$ cat config.mk
export PLATFORM = ihp-sg13g2
export DESIGN_NAME = pulse_train_gen
export DESIGN_NICKNAME = d
export VERILOG_FILES = /design/src/rtl/pulse_train_gen.sv
export SDC_FILE = /design/constraint.sdc
export NUM_CORES = 1
export LEC_CHECK = 0
export BUFFER_PORTS_ARGS = -buffer_cell sg13g2_buf_4
export CAP_MARGIN = 40
export CORE_AREA = 18 18 118 121
export DETAILED_ROUTE_END_ITERATION = 16
export DIE_AREA = 0 0 136 139
export PLACE_DENSITY = 0.81
export SETUP_SLACK_MARGIN = 0.4
export SLEW_MARGIN = 20
export SYNTH_ARGS = -nofsm -noshare
export SYNTH_HDL_FRONTEND = slang
export SYNTH_SLANG_ARGS = --single-unit
$ cat constraint.sdc
create_clock -name clk -period 4.6 [get_ports clk]
set_input_delay 0.46 -clock clk [delete_from_list [all_inputs] [get_ports clk]]
set_output_delay 0.46 -clock clk [all_outputs]
set_load 0.005 [all_outputs]
$ cat src/rtl/pulse_train_gen.sv
// Programmable pulse-train generator: periodic, one-shot and burst modes with
// retrigger, synchronous abort and a count-enable that freezes the train.
module pulse_train_gen #(
  parameter int unsigned CNT_W   = 16,
  parameter int unsigned BURST_W = 8,
  parameter int unsigned PW      = 1
) (
  input  logic               clk,
  input  logic               rst,
  input  logic               clear,
  input  logic               ena,
  input  logic               start,
  input  logic [1:0]         mode,
  input  logic [CNT_W-1:0]   period,
  input  logic [BURST_W-1:0] burst_len,
  output logic               out,
  output logic               busy,
  output logic               done
);

  typedef enum logic [1:0] {
    StIdle,
    StRun,
    StDone
  } state_e;

  localparam logic [1:0] ModePeriodic = 2'b00;
  localparam logic [1:0] ModeBurst    = 2'b10;

  localparam logic [CNT_W-1:0]   PwCnt    = CNT_W'(PW);
  localparam logic [CNT_W-1:0]   CntOne   = CNT_W'(1);
  localparam logic [BURST_W-1:0] BurstOne = BURST_W'(1);

  state_e               state_q, state_d;
  logic [CNT_W-1:0]     cnt_q, cnt_d;
  logic [BURST_W-1:0]   pcnt_q, pcnt_d;
  logic [CNT_W-1:0]     p_q, p_d;
  logic [BURST_W-1:0]   b_q, b_d;
  logic [1:0]           mode_q, mode_d;

  logic                 period_end;
  logic                 last_period;
  logic [BURST_W-1:0]   pcnt_inc;

  assign period_end = (cnt_q == (p_q - CntOne));
  assign pcnt_inc   = pcnt_q + BurstOne;

  // Mode 11 is reserved and behaves exactly like one-shot.
  always_comb begin
    last_period = 1'b0;
    if (mode_q == ModeBurst) begin
      last_period = (pcnt_inc == b_q);
    end else if (mode_q != ModePeriodic) begin
      last_period = 1'b1;
    end
  end

  always_comb begin
    state_d = state_q;
    cnt_d   = cnt_q;
    pcnt_d  = pcnt_q;
    p_d     = p_q;
    b_d     = b_q;
    mode_d  = mode_q;

    if (clear) begin
      state_d = StIdle;
      cnt_d   = '0;
      pcnt_d  = '0;
    end else if (start) begin
      // Launch and retrigger are identical, and win over any period end.
      state_d = StRun;
      cnt_d   = '0;
      pcnt_d  = '0;
      p_d     = (period == '0) ? CntOne : period;
      b_d     = (burst_len == '0) ? BurstOne : burst_len;
      mode_d  = mode;
    end else begin
      unique case (state_q)
        StIdle: begin
          state_d = StIdle;
        end
        StRun: begin
          if (ena) begin
            if (period_end) begin
              cnt_d  = '0;
              pcnt_d = pcnt_inc;
              if (last_period) begin
                state_d = StDone;
              end
            end else begin
              cnt_d = cnt_q + CntOne;
            end
          end
        end
        StDone: begin
          state_d = StIdle;
          cnt_d   = '0;
          pcnt_d  = '0;
        end
        default: begin
          state_d = StIdle;
          cnt_d   = '0;
          pcnt_d  = '0;
        end
      endcase
    end
  end

  always_ff @(posedge clk or posedge rst) begin
    if (rst) begin
      state_q <= StIdle;
      cnt_q   <= '0;
      pcnt_q  <= '0;
      p_q     <= CntOne;
      b_q     <= BurstOne;
      mode_q  <= ModePeriodic;
    end else begin
      state_q <= state_d;
      cnt_q   <= cnt_d;
      pcnt_q  <= pcnt_d;
      p_q     <= p_d;
      b_q     <= b_d;
      mode_q  <= mode_d;
    end
  end

  assign busy = (state_q == StRun);
  assign done = (state_q == StDone);
  assign out  = busy && ena && (cnt_q < PwCnt);

endmodule

# Word-level counts from Yosys, hierarchy flattened
# Index checks and enable logic that the tools add are counted.
[totals] ff_bits=52 input_bits=31 out_inout_bits=3 elab_cells=50
[classes] n_addsub=3 magnitude_cmp=1 n_eq_ne=9 mux=20 bitwise=1 n_reduce_logical=10
[op_table] cell="$mux W16" count=5
[op_table] cell="$mux W8" count=5
[op_table] cell="$pmux W16 S2" count=1
[op_table] cell="$add A16 B1 Y16 const B" count=1
[op_table] cell="$eq A16 B16 Y1" count=1
[op_table] cell="$logic_not A16 Y1" count=1
[op_table] cell="$lt A16 B1 Y1 const B" count=1
[op_table] cell="$pmux W8 S2" count=1
[op_table] cell="$sub A16 B1 Y16 const B" count=1
[op_table] cell="$mux W2" count=6
[op_table] cell="$add A8 B1 Y8 const B" count=1
[op_table] cell="$eq A8 B8 Y1" count=1
[op_table] cell="$logic_not A8 Y1" count=1
[op_table] cell="$ne A4 B3 Y1 const B" count=2
[op_table] cell="$reduce_and A3 Y1" count=2
[op_table] cell="$eq A2 B2 Y1 const B" count=2
[op_table] cell="$ne A4 B4 Y1 const B" count=1
[op_table] cell="$reduce_and A2 Y1" count=2
[op_table] cell="$ne A3 B3 Y1 const B" count=1
[op_table] cell="$eq A2 B1 Y1 const B" count=1
[op_table] cell="$logic_and A1 B1 Y1" count=2
[op_table] cell="$logic_not A2 Y1" count=1
[op_table] cell="$mux W1" count=2
[op_table] cell="$reduce_bool A2 Y1" count=1
[op_table] cell="$not A1 Y1" count=1

# Logic depth before layout (Yosys ltp)
# Gate-level depths: netlist of the first run.
[depth] depth_word=9 depth_mapped=11 depth_no_buf=7

# Worst setup path before layout of the first run
# Ideal clock, no wire load.
[synth_path] path_kind="register to register" startpoint="register p_q[1]" endpoint="register pcnt_q[4]" setup_ns=0.122 arrival_time_ns=1.460 required_time_ns=4.478 setup_slack_ns=3.019 stages_incl_launch_ff=11 path_buffers=3 synth_period_minus_slack_ns=1.581 path_cell_list="dfrbpq_1 nor2_2 and3_1 buf_4 buf_8 nand4_1 a221oi_1 nand4_1 buf_4 nor4_1 mux2_1"
[synth_between] elab_chain_len=4
[synth_lines] item="start: declaration" line="37" source="logic [CNT_W-1:0] p_q, p_d;"
[synth_lines] item="start signal: assignment" line="115" source="p_q <= CntOne;"
[synth_lines] item="start signal: assignment" line="122" source="p_q <= p_d;"
[synth_lines] item="$sub A16 B1 Y16" line="45" source="assign period_end = (cnt_q == (p_q - CntOne));"
[synth_lines] item="$eq A16 B16 Y1" line="45"
[synth_lines] item="$ne A4 B3 Y1 (no line)"
[synth_lines] item="$reduce_and A3 Y1 (no line)"
[synth_lines] item="end signal: assignment" line="121" source="pcnt_q <= pcnt_d;"
[synth_lines] item="end: declaration" line="36" source="logic [BURST_W-1:0] pcnt_q, pcnt_d;"
# No other way between the ends.
# A chain may end at the register's enable or synchronous reset.

# Worst setup path after layout of the first run
[layout_path] startpoint="register p_q[1]" endpoint="register cnt_q[13]"
[layout_between] elab_chain_len=7
[layout_lines] item="$sub A16 B1 Y16" line="45"
[layout_lines] item="$eq A16 B16 Y1" line="45"
[layout_lines] item="$mux W16" line="85" source="if (period_end) begin"
[layout_lines] item="$mux W16" line="84" source="if (ena) begin"
[layout_lines] item="$pmux W16 S2" line="79" source="unique case (state_q)"
[layout_lines] item="$mux W16" line="70" source="end else if (start) begin"
[layout_lines] item="$mux W16" line="66" source="if (clear) begin"
[layout_lines] item="end signal: assignment" line="120" source="cnt_q <= cnt_d;"
[layout_lines] item="end: declaration" line="35" source="logic [CNT_W-1:0] cnt_q, cnt_d;"
# No other way between the ends. The select of a mux whose other input is x is not followed.

==> impl_metrics.json, run 1 <==
{
  "routabilityCongestion": 0.463,
  "grt_pass1_wl_mm": 16.8,
  "tns_ns": 0,
  "worst_slack_ns": 2.27,
  "netlist_top_cells_area": "dfrbpq_1 (44%), mux2_1 (11%), xor2_1 (3.7%), nor3_2 (3.4%), xnor2_1 (3.2%)",
  "antenna_left": 0,
  "required_ns": 4.71,
  "coreArea_um2": 10100,
  "max_freq_mhz": 429,
  "num_rows": 27,
  "outcome": "completed",
  "drt-total-wl_mm": 10.2,
  "nFillCells": 504,
  "synth_cells": 336,
  "synth_most_common_cell": "dfrbpq_1",
  "drive_above_1_share_pct": 15.5,
  "slew-limit-headroom_pct": 78.9,
  "synth_top_area_share_pct": 43.6,
  "grt_max_degree": 9,
  "die_width_um": 136,
  "synth_nets": 367,
  "final_nets": 416,
  "antenna_cells": 0,
  "syn_avg_cell_area_um2": 17.4,
  "clkLatencyLatePin_ns": 0.24,
  "netlist_top_cells_count": "dfrbpq_1 (52), mux2_1 (34), nor2_1 (19), nor3_1 (19), and2_1 (17)",
  "preCtsSetupSlack_ns": 2.32,
  "clkTransAtPathRegs_ns": 0.05,
  "r2r_setup_slack_ns": 2.27,
  "cts_hold_buf": 0,
  "rsz0062_at_grt": "no",
  "cts.repair.resized": 0,
  "hold_path_depth": 1,
  "drv_fanout": 0,
  "cts_root_buf": "buf_4",
  "viasPerCell": 6.84,
  "final_max_slew_viol_count": 0,
  "criticalPathCategory": "flip-flop to flip-flop",
  "finalHoldViolations": 0,
  "p_per_area_nw_per_um2": 147,
  "antenna_found_initial": 0,
  "cts_setup_buffers": 0,
  "ys_seq_elements": 52,
  "cts_buffer_depth": 2,
  "tapCellCount": 0,
  "num_vias": 2648,
  "rr_endpoint": "cnt_q[13]",
  "cts_buffers": 9,
  "r2r.worst_path.cells": 8,
  "ys.warnings.count": 1,
  "yosysTopAreaCell": "dfrbpq_1",
  "regArea_um2": 2550,
  "die_h_um": 139,
  "cts-htree-levels": 3,
  "synthesis.area_um2": 5840,
  "min_to": "mode_q[1]",
  "critPathLaunchType": "flip-flop",
  "tightest_slew_ns": 0.529,
  "ys_seq_area_share_pct": 43.6,
  "setup_viol": 0,
  "cts_tree": "built",
  "grt_pass1_vias": 2623,
  "leakage_nw": 265,
  "multi_input_area_um2": 3080,
  "arrival_ns": 2.44,
  "maxCapViolCount": 0,
  "dp_hpwl_mm": 8.02,
  "drc_errors": 0,
  "io-pin-count": 34,
  "dr.pass1.iters": 4,
  "clock_skew_ns": 0.00405,
  "initial_core_util_pct": 57.6,
  "endpoint_kind": "flip-flop",
  "holdCritStartpoint": "mode_q[1]",
  "die-area_um2": 18900,
  "grt_overflow_total": 0,
  "synthFlopType": "dfrbpq_1",
  "crit_fanout": 8,
  "finalNonFillerCells": 387,
  "portBuffers": 33,
  "cts_sinks": 52,
  "fin_crit_sh_pct": 50.6,
  "power_uw": 952,
  "hold_path.class": "flip-flop to flip-flop",
  "r2r-start": "p_q[1]",
  "synth_cell_types": 32,
  "fin_crit_ns": 2.33,
  "track_usage_pct": 7.71,
  "drtIter0Drc": 199,
  "peakVddDrop_uv": 1440,
  "area_growth_syn_to_layout_pct": 10.5,
  "wl_per_cell_um": 26.3,
  "placedCellCount": 374
}
## placed cells by master (no fill, tap or decap), types with 3 or more instances in the layout
master    instances
a221oi_1          5
nor4_1           14
or3_1             3
buf_4            42
mux2_1           34
a21oi_1           9
nor3_2           12
nand3b_1          6
o21ai_1          10
and4_1            7
xor2_1           15
and3_1            7
and2_1           17
dfrbpq_1         52
or2_1             6
nor4_2            3
nand2_1          16
inv_1            12
nor2_1           19
or4_1             3
nand4_1          14
nor2b_1           9
nor3_1           19
nand2b_1          5
xnor2_1          13
nand3_1           7
buf_1            22
## power by group
group | internal, mW | switching [mW] | total [mW]
combinational | 0.0596 | 0.0510 | 0.111
sequential | 0.645 | 0.0238 | 0.669
clock | 0.0747 | 0.0971 | 0.172
## cells by family after synthesis
family | Yosys count | synth area share [%]
AOI/OAI and AO/OA | 27 | 4.78
and+or+nand+nor | 170 | 30.3
muxes | 34 | 10.6
buffers and inverters | 25 | 3.79
xor gates and xnor gates | 28 | 6.95
DFF | 52 | 43.6
## worst max path at each step
stage                endpoint  slack [ns]  startpoint
floorplan              b_q[0]        3.02         rst
global placement    cnt_q[12]        2.41      p_q[9]
detailed placement  cnt_q[13]        2.32      p_q[1]
CTS                 cnt_q[13]        2.30      p_q[1]
global route        cnt_q[14]        2.07      p_q[1]
finish              cnt_q[13]        2.27      p_q[1]
## critical path, stage by stage, from the launching register on
cell and delay [ns]:
dfrbpq_1 0.22, nor2_2 0.12, and3_1 0.23, nand4_1 0.13, a221oi_1 0.22, nand4_1 0.50, nor3_2 0.41, buf_1 0.29
nor3_1 0.09
## per-stage QoR
step / instance area (um^2) / util, % / hold WS [ns]
6_report: 6460 / 63.7 / 0.325
5_1_grt: 6460 / 63.7 / 0.352
4_1_cts: 6460 / 63.7 / 0.329
3_5_place_dp: 6310 / 62.2 / 0.313
3_3_place_gp: 6310 / 62.2 / 0.310
2_1_floorplan: 5840 / - / 0.299
## sequential cells by signal, indices dropped and copies added, names as in the netlist
signal and count:
state_q 2, p_q 16, pcnt_q 8, b_q 8
cnt_q 16, mode_q 2
## layout make-up
| class | count | share of cell area [%] |
|---|---|---|
| multi-input cells | 259 | 47.6 |
| flip-flops and latches | 52 | 39.4 |
| repair buffers | 55 | 9.89 |
| clock buffers | 9 | 2.02 |
| inverters | 8 | 0.674 |
| clock inverters | 4 | 0.337 |
## metal layers
layer / routed length, um / track usage (%)
Metal2: 5840 / 20.7
Metal3: 4090 / 11.1
Metal4: 255 / 0
Metal5: 0 / 0
Power figures use the tool's default switching activity.
==> run 2, diff against run 1 <==
==> constraint.sdc (replaced) <==
create_clock -name clk -period 2.44 [get_ports clk]
set_input_delay 0.244 -clock clk [delete_from_list [all_inputs] [get_ports clk]]
set_output_delay 0.244 -clock clk [all_outputs]
set_load 0.005 [all_outputs]
==> impl_metrics.json, run 2 (synthesis results as in run 1) <==
{
  "final_nets": 422,
  "maxCapViolCount": 0,
  "finalHoldViolations": 0,
  "multi_input_area_um2": 3080,
  "drc_errors": 0,
  "num_rows": 27,
  "cts_buffer_depth": 2,
  "crit_start": "p_q[1]",
  "p_clk_share_pct": 18.1,
  "peakVddDrop_uv": 1860,
  "dp_hpwl_mm": 7.93,
  "cts_buffers": 9,
  "critical_path_buf_inv_count": 2,
  "top_regs": "cnt_q: 16 flops, p_q: 16 flops",
  "die-area_um2": 18900,
  "slowest_delay_ns": 0.23,
  "criticalPathCategory": "flip-flop to flip-flop",
  "hold_path.class": "input pin to flip-flop",
  "cpLargestDelayFamily": "simple AND/OR/NAND/NOR gates",
  "leakage_nw": 259,
  "cp_cell_sequence": "nor2_2, and3_1, buf_1, nand4_1, a221oi_1, nand4_1, buf_2, nor4_1, mux2_1",
  "grt_overflow_total": 0,
  "swShare_pct": 18.0,
  "nFillCells": 516,
  "p_int_mw": 1.47,
  "final_common_cell": "dfrbpq_1",
  "antenna_left": 0,
  "p_per_area_nw_per_um2": 274,
  "grt_pass1_wl_mm": 16.4,
  "dr.pass1.iters": 4,
  "area_growth_syn_to_layout_pct": 11.9,
  "tightest_slew_ns": 0.312,
  "p_seq_share_pct": 70.3,
  "power_switching_uw": 322,
  "drt-total-wl_mm": 10.0,
  "busiest_layer": "Metal2",
  "endpoint_kind": "flip-flop",
  "clock_skew_ns": 0.00561,
  "fin_crit_ns": 1.88,
  "final_cell_mix": "dfrbpq_1 (52), buf_4 (42), mux2_1 (34), buf_1 (24)",
  "outcome": "completed",
  "cts-htree-levels": 3,
  "io-pin-count": 34,
  "slew-limit-headroom_pct": 87.5,
  "p_comb_share_pct": 11.6,
  "r2r-start": "p_q[1]",
  "cts_sinks": 52,
  "cts_root_buf": "buf_4",
  "final_max_slew_viol_count": 0,
  "fin_crit_sh_pct": 77.1,
  "grt_use_metal3_pct": 11.2,
  "crit_fanout": 7,
  "arrival_ns": 2.00,
  "gr-usage-metal4_pct": 0.266,
  "track_usage_pct": 7.60,
  "tns_ns": 0,
  "coreArea_um2": 10100,
  "tapCellCount": 0,
  "setup_viol": 0,
  "rsz0062_at_grt": "no",
  "max_freq_mhz": 531,
  "final_core_util_pct": 64.5,
  "critPathLaunchType": "flip-flop",
  "drive_above_1_share_pct": 16.3,
  "grt_max_degree": 9,
  "clkTransAtPathRegs_ns": 0.05,
  "slowest_stage": "dfrbpq_1",
  "cts_hold_buf": 0,
  "required_ns": 2.56,
  "routabilityCongestion": 0.466,
  "viasPerCell": 6.56,
  "antenna_found_initial": 0,
  "die_width_um": 136,
  "wl_per_cell_um": 25.5,
  "drv_fanout": 0,
  "die_h_um": 139,
  "portBuffers": 33,
  "initial_core_util_pct": 57.6,
  "gr-usage-metal2_pct": 19.7,
  "num_vias": 2577,
  "grt_pass1_vias": 2686,
  "antenna_cells": 0,
  "clkLatencyLatePin_ns": 0.23,
  "cts_tree": "built",
  "cp_common_cell": "nand4_1",
  "drtIter0Drc": 210,
  "regArea_um2": 2550,
  "holdCritStartpoint": "period[5]"
}
-- run 2: cell types whose count changed in the layout (fill, tap and decap cells not counted) --
cell,previous run,this run
buf_2,0,2
buf_1,22,24
buf_8,0,2
-- run 2: power groups by stage --
stage / Sequential [mW] / Clock (mW) / Combinational (mW)
global route: 1.27 / 0.365 / 0.229
detailed placement: 1.28 / 0 / 0.206
finish: 1.26 / 0.324 / 0.208
global placement: 1.27 / 0 / 0.201
CTS: 1.26 / 0.332 / 0.208
floorplan: 1.26 / 0 / 0.148
-- run 2: layout make-up --
| cell class | instances | share of cell area, % |
|---|---|---|
| multi-input cells | 259 | 47.0 |
| inverters | 8 | 0.666 |
| repair buffers | 61 | 11.0 |
| clock buffers | 9 | 2.00 |
| clock inverters | 4 | 0.333 |
| flip-flops and latches | 52 | 39.0 |
-- run 2: path summary, 6_finish.rpt --
check	to	slack, ns	cells past startpoint
worst max register to register	pcnt_q[6]	0.56	9
worst min-delay path	p_q[5]	0.19	3
max in group asynchronous	p_q[3]	1.39	5
worst max-delay path	pcnt_q[6]	0.56	9
min in group asynchronous	cnt_q[10]	0.34	2
worst min register to register	mode_q[1]	0.33	1
-- run 2: stage by stage --
| step | power (mW) | setup WS (ns) | area (um^2) | instances | hold WS [ns] |
|---|---|---|---|---|---|
| global route | 1.86 | 0.414 | 6540 | 393 | 0.169 |
| finish | 1.79 | 0.558 | 6540 | 393 | 0.189 |
| detailed placement | 1.48 | 0.546 | 6340 | 376 | 0.313 |
| global placement | 1.47 | 0.616 | 6340 | 376 | 0.311 |
| CTS | 1.80 | 0.522 | 6490 | 389 | 0.177 |
| floorplan | 1.41 | 0.859 | 5840 | 336 | 0.299 |
-- run 2: timing repair --
action / 4_1_cts / 5_1_grt
setup buffers: 0 / 4
setup endpoints to repair: 0 / 11
resized for setup: 0 / 1
-- run 2: worst min-delay path, cell delays in order --
cell and delay (ns):
buf_4 0.06, nand2_1 0.03, o21ai_1 0.05
-- run 2: metal layers --
layer,routed length (um),part of all wire [%],vias to the layer above
Metal5,2,0.020,-
Metal4,358,3.6,2
Metal3,4030,40,55
Metal2,5650,56,1148
Metal1,-,-,1372
==> run 3, diff against run 2 <==
--- a/config.mk
+++ b/config.mk
@@ -7,10 +7,10 @@
 export LEC_CHECK = 0
 export BUFFER_PORTS_ARGS = -buffer_cell sg13g2_buf_4
 export CAP_MARGIN = 40
-export CORE_AREA = 18 18 118 121
+export CORE_AREA = 18 18 124 127
 export DETAILED_ROUTE_END_ITERATION = 16
-export DIE_AREA = 0 0 136 139
-export PLACE_DENSITY = 0.81
+export DIE_AREA = 0 0 142 145
+export PLACE_DENSITY = 0.76
 export SETUP_SLACK_MARGIN = 0.4
 export SLEW_MARGIN = 20
 export SYNTH_ARGS = -nofsm -noshare
==> constraint.sdc (replaced) <==
create_clock -name clk -period 1.55 [get_ports clk]
set_input_delay 0.155 -clock clk [delete_from_list [all_inputs] [get_ports clk]]
set_output_delay 0.155 -clock clk [all_outputs]
set_load 0.005 [all_outputs]
==> impl_metrics.json, run 3 (synthesis results as in run 1) <==
{
  "final_max_slew_viol_count": 0,
  "worst_slack_ns": -0.0293,
  "routabilityCongestion": 0.461,
  "coreArea_um2": 11200,
  "io-pin-count": 34,
  "wl_per_cell_um": 25.0,
  "initial_core_util_pct": 52.3,
  "cts_buffer_depth": 2,
  "hold_path.class": "input pin to flip-flop",
  "drt-total-wl_mm": 11.0,
  "antenna_left": 0,
  "max_freq_mhz": 633,
  "clkTransAtPathRegs_ns": 0.05,
  "dp_hpwl_mm": 8.68,
  "grt_max_degree": 9,
  "finalHoldViolations": 0,
  "setup_viol": 15,
  "finalInstanceArea_um2": 7000,
  "gr-usage-metal4_pct": 0.0879,
  "final_core_util_pct": 62.6,
  "fin_crit_sh_pct": 102,
  "arrival_ns": 1.70,
  "r2r.worst_path.cells": 9,
  "final_cell_mix": "buf_1 (61), dfrbpq_1 (47), buf_4 (45), mux2_1 (34)",
  "maxCapViolCount": 0,
  "fin_crit_ns": 1.58,
  "cts-htree-levels": 3,
  "rsz0062_at_grt": "yes",
  "slew-limit-headroom_pct": 88.1,
  "place_area_um2": 6650,
  "grt_overflow_total": 0,
  "busiest_layer": "Metal2",
  "die-area_um2": 20600,
  "r2r_setup_slack_ns": -0.03,
  "endpoint": "pcnt_q[0]",
  "criticalPathCategory": "flip-flop to flip-flop",
  "die_width_um": 142,
  "outcome": "complete, but fails checks",
  "gr-usage-metal2_pct": 19.4,
  "clkLatencyLatePin_ns": 0.24,
  "final_nets": 467,
  "critPathLaunchType": "flip-flop",
  "crit_fanout": 7,
  "viasPerCell": 6.28,
  "crit_start": "p_q[10]",
  "grt_pass1_wl_mm": 17.7,
  "num_vias": 2771,
  "drtIter0Drc": 209,
  "drv_fanout": 0,
  "power_mw": 2.90,
  "portBuffers": 33,
  "grt_use_metal3_pct": 11.3,
  "top_regs": "cnt_q: 16 flops, p_q: 16 flops",
  "failed_checks": "negative setup slack",
  "die_h_um": 145,
  "antenna_cells": 0,
  "cts_tree": "built",
  "peakVddDrop_uv": 8240,
  "tightest_slew_ns": 0.299,
  "final_common_cell": "buf_1",
  "cts_root_buf": "buf_4",
  "leakage_nw": 294,
  "track_usage_pct": 7.49,
  "required_ns": 1.67,
  "cts_buffers": 9,
  "grt_pass1_vias": 2839,
  "drc_errors": 0,
  "drive_above_1_share_pct": 20.9,
  "p_per_area_nw_per_um2": 415,
  "dr.pass1.iters": 4,
  "endpoint_kind": "flip-flop",
  "r2r-start": "p_q[10]",
  "num_rows": 28,
  "preCtsSetupSlack_ns": -0.0724,
  "cts_sinks": 52,
  "antenna_found_initial": 0,
  "clock_skew_ns": 0.00771,
  "tapCellCount": 0,
  "area_growth_syn_to_layout_pct": 19.8,
  "cts_hold_buf": 0,
  "rr_endpoint": "pcnt_q[0]"
}
==> run 3: power by group <==
part           switching (mW)  internal (mW)
logic                   0.183          0.208
clock network           0.294          0.244
registers              0.0541           1.92
total                   0.532           2.37
==> run 3: worst max-delay path, cell delays in order, from the launching register on <==
cell	delay, ns
dfrbpq_2	0.20
nor4_2	0.18
and2_1	0.13
nand4_1	0.12
a221oi_1	0.19
nand4_1	0.14
buf_4	0.13
buf_1	0.08
nor3_2	0.12
mux2_1	0.18
==> run 3: area by class of cell <==
| cell class | count | area, um^2 |
|---|---|---|
| fillers | 586 | 4180 |
| multi-input cells | 259 | 3160 |
| flip-flops and latches | 52 | 2560 |
| repair buffers | 106 | 1070 |
| clock buffers | 12 | 152 |
| inverters | 8 | 45.4 |
| clock inverters | 4 | 21.8 |
==> run 3: worst min path at each step <==
stage	startpoint	end	slack [ns]	cells past startpoint
floorplan	period[5]	p_q[5]	0.25	2
detailed placement	mode_q[1]	mode_q[1]	0.31	1
CTS	period[5]	p_q[5]	0.07	3
global placement	mode_q[1]	mode_q[1]	0.31	1
global route	period[5]	p_q[5]	0.06	3
finish	period[5]	p_q[5]	0.08	3
==> run 3: per-layer routing <==
metal | routed length, um | part of all wire (%)
Metal4 | 384 | 3.5
Metal3 | 4610 | 42
Metal2 | 6040 | 55
Metal5 | 7 | 0.063
==> run 3: per-stage QoR <==
| stage | hold slack (ns) | setup TNS, ns | instances |
|---|---|---|---|
| floorplan | 0.251 | 0 | 336 |
| global placement | 0.313 | -0.0141 | 410 |
| finish | 0.0816 | -0.240 | 441 |
| global route | 0.0647 | -2.43 | 441 |
| detailed placement | 0.314 | -0.203 | 410 |
| CTS | 0.0689 | -0.192 | 435 |
==> run 3: repair_timing <==
item / CTS / global route
gates resized for setup: 10 / 6
pin swaps: 8 / 7
endpoints found under the setup margin: 27 / 27
setup buffers: 9 / 6
